===== src/rtl/uart_tx_ctrl_if.sv =====
// Handshake and mux-drive bundle between the UART TX frame controller and its user.
// The master side supplies the byte; the slave side (controller) drives the TX mux controls.
interface uart_tx_ctrl_if #(
   parameter int unsigned DATA_WIDTH = 8
);
   logic [DATA_WIDTH-1:0] P_DATA;
   logic                  Data_Valid;
   logic                  PAR_EN;
   logic                  PAR_TYP;
   logic [1:0]            mux_sel;
   logic                  serial_data;
   logic                  parity_bit;
   logic                  busy;

   modport master (
      output P_DATA, Data_Valid, PAR_EN, PAR_TYP,
      input  mux_sel, serial_data, parity_bit, busy
   );

   modport slave (
      input  P_DATA, Data_Valid, PAR_EN, PAR_TYP,
      output mux_sel, serial_data, parity_bit, busy
   );
endinterface


===== src/rtl/uart_tx_ctrl.sv =====
// UART TX frame controller: latches a byte, serializes it LSB-first one bit per CLK and
// sequences start/data/parity/stop selects for the downstream registered TX mux.
module uart_tx_ctrl #(
   parameter int unsigned DATA_WIDTH = 8
) (
   input logic           CLK,
   input logic           RST,
   uart_tx_ctrl_if.slave bus
);
   localparam int unsigned CntW = $clog2(DATA_WIDTH);
   localparam logic [CntW-1:0] CntMax = CntW'(DATA_WIDTH - 1);

   typedef enum logic [2:0] {
      StIdle,
      StStart,
      StData,
      StParity,
      StStop
   } state_e;

   state_e                state_q, state_d;
   logic [DATA_WIDTH-1:0] shift_q;
   logic [CntW-1:0]       cnt_q;
   logic                  par_en_q;
   logic                  parity_q;
   logic [1:0]            mux_sel;
   logic                  busy;
   logic                  accept;

   assign accept = (state_q == StIdle) && bus.Data_Valid;

   always_comb begin
      state_d = state_q;
      mux_sel = 2'b11;
      busy    = 1'b1;
      case (state_q)
         StIdle: begin
            busy = 1'b0;
            if (bus.Data_Valid) state_d = StStart;
         end
         StStart: begin
            mux_sel = 2'b00;
            state_d = StData;
         end
         StData: begin
            mux_sel = 2'b01;
            if (cnt_q == CntMax) state_d = par_en_q ? StParity : StStop;
         end
         StParity: begin
            mux_sel = 2'b10;
            state_d = StStop;
         end
         StStop: state_d = StIdle;
         default: begin
            busy    = 1'b0;
            state_d = StIdle;
         end
      endcase
   end

   always_ff @(posedge CLK) begin
      if (RST) begin
         state_q  <= StIdle;
         shift_q  <= '0;
         cnt_q    <= '0;
         par_en_q <= 1'b0;
         parity_q <= 1'b0;
      end else begin
         state_q <= state_d;
         if (accept) begin
            shift_q  <= bus.P_DATA;
            par_en_q <= bus.PAR_EN;
            parity_q <= (^bus.P_DATA) ^ bus.PAR_TYP;
         end else if (state_q == StData) begin
            shift_q <= shift_q >> 1;
         end
         // Counter only advances in DATA; any other state holds it at zero.
         if (state_q == StData && cnt_q != CntMax) begin
            cnt_q <= cnt_q + 1'b1;
         end else begin
            cnt_q <= '0;
         end
      end
   end

   assign bus.mux_sel     = mux_sel;
   assign bus.busy        = busy;
   assign bus.serial_data = shift_q[0];
   assign bus.parity_bit  = parity_q;
endmodule


===== src/flat_wrapper.sv =====
// flat-port wrapper written by rule: the top's interface ports become plain ports
module uart_tx_ctrl_flat 
#(
   parameter int unsigned DATA_WIDTH = 8
)
  (CLK, RST, bus_P_DATA, bus_Data_Valid, bus_PAR_EN, bus_PAR_TYP, bus_mux_sel, bus_serial_data, bus_parity_bit, bus_busy);
  uart_tx_ctrl_if #(.DATA_WIDTH(DATA_WIDTH)) bus_i ();
  input logic CLK;
  input logic RST;
  input wire logic [$bits(bus_i.P_DATA)-1:0] bus_P_DATA;
  input wire logic [$bits(bus_i.Data_Valid)-1:0] bus_Data_Valid;
  input wire logic [$bits(bus_i.PAR_EN)-1:0] bus_PAR_EN;
  input wire logic [$bits(bus_i.PAR_TYP)-1:0] bus_PAR_TYP;
  output wire logic [$bits(bus_i.mux_sel)-1:0] bus_mux_sel;
  output wire logic [$bits(bus_i.serial_data)-1:0] bus_serial_data;
  output wire logic [$bits(bus_i.parity_bit)-1:0] bus_parity_bit;
  output wire logic [$bits(bus_i.busy)-1:0] bus_busy;
  assign bus_i.P_DATA = bus_P_DATA;
  assign bus_i.Data_Valid = bus_Data_Valid;
  assign bus_i.PAR_EN = bus_PAR_EN;
  assign bus_i.PAR_TYP = bus_PAR_TYP;
  assign bus_mux_sel = bus_i.mux_sel;
  assign bus_serial_data = bus_i.serial_data;
  assign bus_parity_bit = bus_i.parity_bit;
  assign bus_busy = bus_i.busy;
  uart_tx_ctrl #(.DATA_WIDTH(DATA_WIDTH)) u_core (.CLK(CLK), .RST(RST), .bus(bus_i));
endmodule

===== config.mk =====
export PLATFORM = asap7
export DESIGN_NAME = uart_tx_ctrl_flat
export DESIGN_NICKNAME = d
export VERILOG_FILES = /design/src/rtl/uart_tx_ctrl_if.sv /design/src/rtl/uart_tx_ctrl.sv /design/src/flat_wrapper.sv
export SDC_FILE = /design/constraint.sdc
export NUM_CORES = 1
export LEC_CHECK = 0
export BUFFER_PORTS_ARGS = -buffer_cell BUFx4_ASAP7_75t_R
export CORE_ASPECT_RATIO = 0.9
export CORE_UTILIZATION = 50
export CORNER = TC
export CTS_CLUSTER_DIAMETER = 25
export CTS_CLUSTER_SIZE = 28
export DETAILED_ROUTE_END_ITERATION = 8
export GPL_TIMING_DRIVEN = 0
export PLACE_DENSITY = 0.82
export SYNTH_ARGS = -nofsm -noshare
export SYNTH_HDL_FRONTEND = slang
export SYNTH_SLANG_ARGS = --single-unit

===== constraint.sdc =====
# times in ps, capacitances in fF
create_clock -name CLK -period 230 [get_ports CLK]
set_clock_uncertainty 15 [all_clocks]
set_input_delay 46 -clock CLK [delete_from_list [all_inputs] [get_ports CLK]]
set_output_delay 46 -clock CLK [all_outputs]
set_load 5 [all_outputs]

==> flow_metrics.py, run 1 <==
metrics = {
    "sta": {
        "hold_violations": 0,
        "slew_viol_final": 0,
        "min_period_over_period_pct": 114,
        "slew_headroom_pct": 82.2,
        "worst_pin_slew_ps": 57.1,
        "layout_min_cycle_time_ps": 261,
        "rsz0062_at_grt": "yes",
        "whs_ps": 10.9,
        "fmax_mhz": 3820,
        "layout_setup_ws_ps": -31.5,
        "setup-violations-final": 13,
    },
    "die": {
        "die_w_um": 7.44,
        "fp-row-count": 17,
        "dieArea_um2": 51.3,
        "core_region_area_um2": 24.8,
        "ios": 18,
        "start_util_pct": 53.8,
        "die_h_um": 6.90,
    },
    "yosys": {
        "ys_seq_elements": 16,
        "ys_warn_count": 1,
        "ys_seq_area_share_pct": 35.0,
        "synth.avg_cell_area_um2": 0.135,
        "synth_cell_types": 26,
        "syn_nets": 112,
        "syn-instance-count": 99,
        "syn_area_um2": 13.3,
    },
    "routing": {
        "dr.first_iter.drc_count": 28,
        "wl_m3_um": 122,
        "dr.pass1.iters": 2,
        "wl_per_cell_um": 1.43,
        "wl_m4_um": 19,
        "avgViaCountPerCell": 5.61,
        "final_antenna_net_count": 0,
        "drt-total-wl_um": 236,
        "remaining_drc_errors": 0,
        "vias": 926,
        "wl_m2_um": 83,
    },
    "cts": {
        "clkTransAtPathRegs_ps": 30,
        "cts.sinks": 16,
        "cts_tree": "built",
        "cts_buffers": 3,
        "htreeDepth": 1,
        "clk_path_buf_depth": 2,
        "root_buffer": "BUFx2",
        "worstSkewPairLatency_ps": 45,
    },
    "critical_path": {
        "required_ps": 169,
        "crit_path_end_kind": "output pin",
        "ff2ff_setup_slack_ps": -16,
        "worst-path-max-fanout": 4,
        "cp_slowest_cell": "DFFHQNx1",
        "crit_chain": "BUFx3, NAND2x2, AO21x1, BUFx6f",
        "critPathMaxStageDelay_ps": 70,
        "arrival_ps": 200,
        "startpoint_type": "flop",
        "crit_type": "reg2out",
    },
    "final_layout": {
        "nFillCells": 129,
        "seq_area_um2": 4.67,
        "multiInputGateArea_um2": 7.29,
        "fin_cells": 165,
        "area.growth.synth_to_final_pct": 33.7,
        "final_nets": 145,
        "fin_area_um2": 17.8,
        "antenna_cells": 0,
        "final_layout_size_suffix_gt1_share_pct": 47.3,
    },
    "global_routing": {
        "grt_max_degree": 11,
        "grt_overflow_total": 0,
        "grt_usage_pct": 6.22,
        "grt_pass1_wl_um": 402,
        "grt_pass1_vias": 949,
    },
    "power": {
        "p_sw_mw": 0.112,
        "peakVddDrop_v": 0.0103,
        "seqPwrFrac_pct": 32.5,
        "p_sw_share_pct": 33.7,
        "leakage_nw": 17.1,
        "pwr-share-clk_pct": 14.5,
        "power_density_nw_per_um2": 18600,
        "pwr-share-comb_pct": 53.0,
        "power.internal_mw": 0.220,
        "power_mw": 0.332,
    },
    "place": {
        "place_inst": 149,
        "gp_congestion": 0.471,
        "hpwl_um": 172,
        "placed_area_um2": 16.0,
        "dp_slack_ps": -11.1,
        "port_buffers": 16,
    },
    "worst_hold_path": {
        "hold_path.class": "in2reg",
    },
    "run": {
        "cap_violations": 0,
    },
    "status": {
        "violations": "setup timing",
        "status": "finished with violations",
    },
}
-- metrics by stage --
step                TNS [ps]  utilization (%)
floorplan                  0                -
global placement       -44.7             64.5
detailed placement     -70.3             64.5
CTS                     -167             70.2
global route            -264             71.9
finish                  -188             71.9
-- cells in the final DEF, fill, tap and decap left out, types with 2 or more instances in the layout --
cell type   n
DFFHQNx1   16
INVx1      13
BUFx4      13
BUFx6f      9
BUFx3       9
AOI21x1     8
OR3x1       7
NAND2x1     6
AOI22x1     6
XNOR2x2     5
AO21x1      4
BUFx2       4
OA21x2      3
AND3x1      3
OA211x2     3
XNOR2x1     3
INVx3       2
AND2x4      2
OR2x2       2
NOR2x1      2
AND4x2      2
XOR2x2      2
-- worst paths after layout --
check	from	end	depth (start not counted)
worst min-delay path	RST	u_core.shift_q[6]	2
worst min register to register	u_core.cnt_q[2]	u_core.cnt_q[2]	1
worst max-delay path	u_core.state_q[1]	bus_mux_sel[1]	4
worst max register to register	u_core.state_q[0]	u_core.shift_q[3]	8
-- timing repair --
action	4_1_cts	5_1_grt
setup buffers	8	4
gates resized for setup	12	2
endpoints found under the setup margin	14	15
hold buffers	0	0
pin swaps	11	5
cloned	0	0
-- final cells by class --
| type | count | share of cell area [%] |
|---|---|---|
| tap | 34 | 5.56 |
| inverter | 16 | 4.34 |
| buffer | 5 | 4.34 |
| clock buffer | 4 | 1.88 |
| sequential | 16 | 26.2 |
| multi-input combinational | 62 | 40.9 |
| timing repair buffer | 28 | 16.8 |
-- power groups by stage --
stage	clock network, mW	logic (mW)	registers, mW
6_report	0.0481	0.176	0.108
5_1_grt	0.0519	0.182	0.108
2_1_floorplan	0	0.115	0.111
3_3_place_gp	0	0.141	0.112
3_5_place_dp	0	0.143	0.112
4_1_cts	0.0487	0.170	0.108
-- cells in the mapped netlist --
| master | number | area share, % |
|---|---|---|
| OR2x2 | 2 | 1.3 |
| OA21x2 | 3 | 2.3 |
| OA211x2 | 3 | 2.6 |
| AOI21x1 | 8 | 7.0 |
| XNOR2x2 | 5 | 6.0 |
| INVx3 | 1 | 0.55 |
| NAND2x1 | 7 | 4.6 |
| BUFx4f | 1 | 0.88 |
| INVx2 | 1 | 0.44 |
| NOR2x1 | 2 | 1.3 |
| AND4x2 | 2 | 1.8 |
| XNOR2x1 | 3 | 3.9 |
| BUFx2 | 1 | 0.55 |
| AND2x4 | 1 | 1.1 |
| BUFx12f | 1 | 2.0 |
| AO21x1 | 4 | 2.6 |
| AOI22x1 | 6 | 6.6 |
| XOR2x2 | 2 | 2.4 |
| AND3x4 | 1 | 1.5 |
| DFFHQNx1 | 16 | 35 |
| OAI21x1 | 1 | 0.88 |
| BUFx6f | 2 | 2.2 |
| AND3x1 | 3 | 2.0 |
| INVx1 | 14 | 4.6 |
| AND2x2 | 2 | 1.3 |
| OR3x1 | 7 | 4.6 |
-- critical path: cells and delay by family, from the launching register on --
family          cells  cell delay [ps]
simple gates        1               11
buf+inv             2               51
compound gates      1               22
flops               1               70
-- routing by layer --
metal / track usage (%) / share of wire [%]
M6: 0 / 0
M4: 3.38 / 8.1
M5: 2.74 / 4.2
M2: 10.9 / 35
M7: 0 / 0
M3: 13.3 / 52
-- registers in the layout, summed over array words and instances (netlist names) --
name	flops
u_core.shift_q	8
u_core.cnt_q	3
u_core.state_q	3
u_core.bus.parity_bit	1
u_core.par_en_q	1
-- cells by family after synthesis --
family / after synthesis / synth area share [%]
and+or+nand+nor: 27 / 19.5
AOI/OAI and AO/OA: 25 / 22.0
xor gates and xnor gates: 10 / 12.4
buffers and inverters: 21 / 11.2
DFF: 16 / 35.0
Note: power is estimated with default switching activity, not from simulation.
==> run 2, diff against run 1 <==
- ABC_AREA: default -> 0
- CELL_PAD_IN_SITES_DETAIL_PLACEMENT: default -> 1
- CELL_PAD_IN_SITES_GLOBAL_PLACEMENT: default -> 1
- CORE_UTILIZATION: 50 -> 39
==> run 2 against run 1 <==
The flow still finishes with violations (setup timing). Setup slack gained 3.3 ps. Clock-buffer cell count shrank 1. Sequential power is essentially flat. First-iteration DRC count shrank 75%. Sequential cell count is the same. Via count grew 1.6%. Final cell count grew 4.2%. Highest routed layer unchanged.
==> flow_metrics.py, run 2 (synthesis results as in run 1) <==
metrics = {
    "power": {
        "p_sw_mw": 0.113,
        "peakVddDrop_v": 0.00315,
        "pwr-share-clk_pct": 11.6,
        "seqPwrFrac_pct": 32.1,
        "p_sw_share_pct": 33.9,
        "pwr-share-comb_pct": 56.3,
        "power_density_nw_per_um2": 18300,
        "power.internal_mw": 0.221,
        "leakage_nw": 17.3,
    },
    "sta": {
        "setup_tns_ps": -170,
        "layout_min_cycle_time_ps": 258,
        "min_period_over_period_pct": 112,
        "slew_viol_final": 0,
        "fmax_mhz": 3870,
        "rsz0062_at_grt": "yes",
        "slew_headroom_pct": 82.4,
        "setup-violations-final": 12,
        "worst_pin_slew_ps": 56.2,
        "layout_setup_ws_ps": -28.2,
        "hold_violations": 0,
    },
    "critical_path": {
        "r2r_start": "u_core.state_q[0]",
        "crit_path_end_kind": "output pin",
        "cp-startpoint": "u_core.state_q[0]",
        "startpoint_type": "flop",
        "worst-path-max-fanout": 3,
        "arrival_ps": 197,
        "required_ps": 169,
        "crit_type": "reg2out",
    },
    "routing": {
        "avgViaCountPerCell": 5.47,
        "wl_per_cell_um": 1.49,
        "vias": 941,
        "remaining_drc_errors": 0,
        "dr.pass1.iters": 2,
        "drt-total-wl_um": 256,
        "dr.first_iter.drc_count": 7,
        "final_antenna_net_count": 0,
    },
    "place": {
        "dp_slack_ps": -12.9,
        "hpwl_um": 183,
        "placed_area_um2": 16.2,
        "port_buffers": 16,
        "gp_congestion": 0.464,
    },
    "final_layout": {
        "area.growth.synth_to_final_pct": 36.7,
        "regMostFlops": "u_core.shift_q",
        "layout_top_registers": "u_core.shift_q (8), u_core.cnt_q (3), u_core.state_q (3)",
        "antenna_cells": 0,
        "fin_area_um2": 18.2,
        "utilization_pct": 55.3,
        "final_layout_size_suffix_gt1_share_pct": 47.7,
        "largest_register_ffs": 8,
        "final_nets": 147,
        "final_common_cell": "DFFHQNx1",
        "layout_common_cells": "DFFHQNx1, INVx1, BUFx4",
    },
    "cts": {
        "cts_buffers": 3,
        "clkTransAtPathRegs_ps": 28,
        "root_buffer": "BUFx2",
        "cts.sinks": 16,
        "htreeDepth": 1,
        "worstSkewPairLatency_ps": 43,
        "cts_tree": "built",
        "clk_path_buf_depth": 2,
    },
    "global_routing": {
        "grt_overflow_total": 0,
        "grt_max_degree": 11,
        "grt_pass1_vias": 997,
        "grt_usage_pct": 5.30,
        "grt_pass1_wl_um": 414,
    },
    "die": {
        "dieArea_um2": 61.6,
        "start_util_pct": 40.4,
        "core_region_area_um2": 33.0,
        "die_w_um": 8.16,
        "fp-row-count": 20,
        "ios": 18,
        "die_h_um": 7.55,
    },
    "status": {
        "violations": "setup timing",
        "status": "finished with violations",
    },
    "worst_hold_path": {
        "hold_path.class": "in2reg",
        "hold_start": "RST",
    },
    "run": {
        "cap_violations": 0,
    },
}
-- run 2: power by group through the flow --
stage	registers (mW)	clock network, mW	logic (mW)
finish	0.107	0.0388	0.188
global placement	0.112	0	0.141
floorplan	0.111	0	0.115
global route	0.108	0.0411	0.195
detailed placement	0.112	0	0.143
CTS	0.107	0.0386	0.174
-- run 2: metrics by stage --
stage / power, mW / instances / hold slack (ps)
2_1_floorplan: 0.226 / 99 / 39.6
3_3_place_gp: 0.253 / 155 / 40.8
3_5_place_dp: 0.256 / 155 / 41.4
4_1_cts: 0.320 / 169 / 14.3
5_1_grt: 0.344 / 172 / 13.4
6_report: 0.334 / 172 / 13.6
-- run 2: critical path, stage by stage (launching register included) --
cell,delay (ps)
DFFHQNx1,58
BUFx6f,21
AND2x2,20
XNOR2x2,35
BUFx6f,20
-- run 2: final cells by class --
cell class | instances | area (um^2)
flip-flops and latches | 16 | 4.67
fillers | 228 | 14.7
inverters | 16 | 0.758
plain buffers | 5 | 0.773
repair buffers | 30 | 3.40
well taps | 40 | 1.17
multi-input cells | 62 | 7.23
clock buffers | 3 | 0.219
-- run 2: timing repair --
item	CTS	global route
endpoints found under the setup margin	14	16
pin swaps	17	8
gates resized for setup	7	6
hold buffers	0	0
setup buffers	11	3
-- run 2: worst paths after layout --
path	to	slack, ps	cells past startpoint
min	u_core.shift_q[1]	14	2
max reg2reg	u_core.shift_q[5]	-17	7
max	bus_busy	-28	4
min reg2reg	u_core.cnt_q[2]	40	1
-- run 2: routing by layer --
metal / share of wire (%) / vias to the layer above / routed length (um) / track usage (%)
M1: - / 386 / - / -
M5: 4.3 / 0 / 11 / 2.18
M4: 4.7 / 14 / 12 / 1.75
M7: 0 / - / 0 / 0
M3: 54 / 38 / 139 / 11.5
M6: 0 / 0 / 0 / 0
M2: 36 / 503 / 93 / 10.4
==> run 3, diff against run 2 <==
- TNS_END_PERCENT: default -> 5
==> run 3 against run 2 <==
The run still ends with setup timing unresolved. Sequential share of layout area up 1.5 points. Fmax is essentially flat. Sequential power is essentially flat. Non-clock buffer count shrank 10. Hold slack lost 1.8 ps. Setup slack improved by 0.11 ps. First-iteration DRC count up 130%. Register-to-register slack lost 7 ps. Clock-buffer cell count grew 1. Largest cell class unchanged. Highest routed layer unchanged.
==> flow_metrics.py, run 3 (synthesis results as in run 1) <==
metrics = {
    "critical_path": {
        "ff2ff_setup_slack_ps": -23,
        "crit_path_end_kind": "output pin",
        "cp-startpoint": "u_core.state_q[0]",
        "arrival_ps": 197,
        "crit_type": "reg2out",
        "required_ps": 169,
        "startpoint_type": "flop",
        "worst-path-max-fanout": 5,
        "r2r_start": "u_core.state_q[1]",
    },
    "routing": {
        "dr.pass1.iters": 2,
        "drt-total-wl_um": 217,
        "final_antenna_net_count": 0,
        "vias": 853,
        "dr.first_iter.drc_count": 16,
        "wl_per_cell_um": 1.33,
        "remaining_drc_errors": 0,
        "avgViaCountPerCell": 5.23,
    },
    "global_routing": {
        "grt_pass1_vias": 940,
        "use_m2_pct": 9.94,
        "top_usage_layer": "M3",
        "grt_pass1_wl_um": 394,
        "grt_usage_pct": 4.96,
        "use_m3_pct": 10.2,
        "m4_usage_pct": 1.88,
        "grt_overflow_total": 0,
        "grt_max_degree": 11,
    },
    "sta": {
        "worst_pin_slew_ps": 55.8,
        "min_period_over_period_pct": 112,
        "setup_tns_ps": -242,
        "layout_min_cycle_time_ps": 258,
        "slew_viol_final": 0,
        "layout_setup_ws_ps": -28.1,
        "fmax_mhz": 3870,
        "slew_headroom_pct": 82.6,
        "setup-violations-final": 16,
        "rsz0062_at_grt": "yes",
        "hold_violations": 0,
    },
    "cts": {
        "cts_buffers": 3,
        "cts_tree": "built",
        "worstSkewPairLatency_ps": 44,
        "htreeDepth": 1,
        "clkTransAtPathRegs_ps": 29,
        "root_buffer": "BUFx2",
        "cts.sinks": 16,
        "clk_path_buf_depth": 2,
        "hold_buffers": 0,
    },
    "die": {
        "dieArea_um2": 61.6,
        "die_h_um": 7.55,
        "ios": 18,
        "die_w_um": 8.16,
        "fp-row-count": 20,
        "core_region_area_um2": 33.0,
        "start_util_pct": 40.4,
    },
    "power": {
        "p_sw_mw": 0.106,
        "peakVddDrop_v": 0.00382,
        "power_mw": 0.313,
        "leakage_nw": 16.0,
        "power.internal_mw": 0.208,
        "seqPwrFrac_pct": 34.3,
        "pwr-share-clk_pct": 15.2,
        "p_sw_share_pct": 33.7,
        "pwr-share-comb_pct": 50.4,
        "power_density_nw_per_um2": 18200,
    },
    "final_layout": {
        "regMostFlops": "u_core.shift_q",
        "final_common_cell": "DFFHQNx1",
        "area.growth.synth_to_final_pct": 29.2,
        "layout_top_registers": "u_core.shift_q (8), u_core.cnt_q (3), u_core.state_q (3)",
        "final_nets": 137,
        "final_layout_size_suffix_gt1_share_pct": 43.1,
        "utilization_pct": 52.3,
        "largest_register_ffs": 8,
        "layout_common_cells": "DFFHQNx1, INVx1, BUFx4",
        "antenna_cells": 0,
        "fin_cells": 163,
    },
    "worst_hold_path": {
        "hold_path.class": "in2reg",
        "hold_start": "RST",
    },
    "place": {
        "port_buffers": 16,
        "gp_congestion": 0.460,
        "place_inst": 155,
        "hpwl_um": 175,
    },
    "status": {
        "status": "finished with violations",
        "violations": "setup timing",
    },
    "run": {
        "cap_violations": 0,
    },
}
## run 3: what timing repair did
item | in CTS | in global routing
pin swaps | 11 | 1
endpoints found under the setup margin | 14 | 17
resized for setup | 9 | 1
gates cloned | 0 | 0
setup buffers | 4 | 0
## run 3: metrics by stage
stage | worst slack (ps) | cell area [um^2] | hold WS (ps)
finish | -28.1 | 17.2 | 11.8
global route | -34.9 | 17.2 | 12.8
CTS | -28.9 | 17.2 | 13.1
detailed placement | -12.7 | 16.2 | 43.1
global placement | -11.0 | 16.2 | 40.8
floorplan | -1.28 | 13.4 | 39.6
## run 3: critical path: stages, from the launching register on
cell and delay (ps):
DFFHQNx1 58, BUFx6f 22, AND2x4 19, XNOR2x2 34, BUFx6f 20
## run 3: area by class of cell
| class | count | area (um^2) |
|---|---|---|
| inverters | 16 | 0.758 |
| fillers | 216 | 15.7 |
| repair buffers | 20 | 2.17 |
| plain buffers | 5 | 0.889 |
| clock buffers | 4 | 0.335 |
| flip-flops and latches | 16 | 4.67 |
| multi-input cells | 62 | 7.23 |
| well taps | 40 | 1.17 |
## run 3: metal layers
metal  up-vias  wire, um
M7           -         0
M6           0         0
M5           0        11
M4          12        11
M3          29       108
M2         445        85
M1         367         -
## run 3: path summary, 6_finish.rpt
check | end | cells after the start
worst max-delay path | bus_busy | 4
worst min-delay path | u_core.shift_q[6] | 2
worst min register to register | u_core.cnt_q[2] | 1
worst max register to register | u_core.shift_q[5] | 6
## run 3: power groups by stage
stage	sequential [mW]	combinational (mW)	clock, mW
global route	0.108	0.165	0.0512
floorplan	0.111	0.115	0
detailed placement	0.112	0.143	0
finish	0.108	0.158	0.0477
global placement	0.112	0.141	0
CTS	0.108	0.158	0.0487
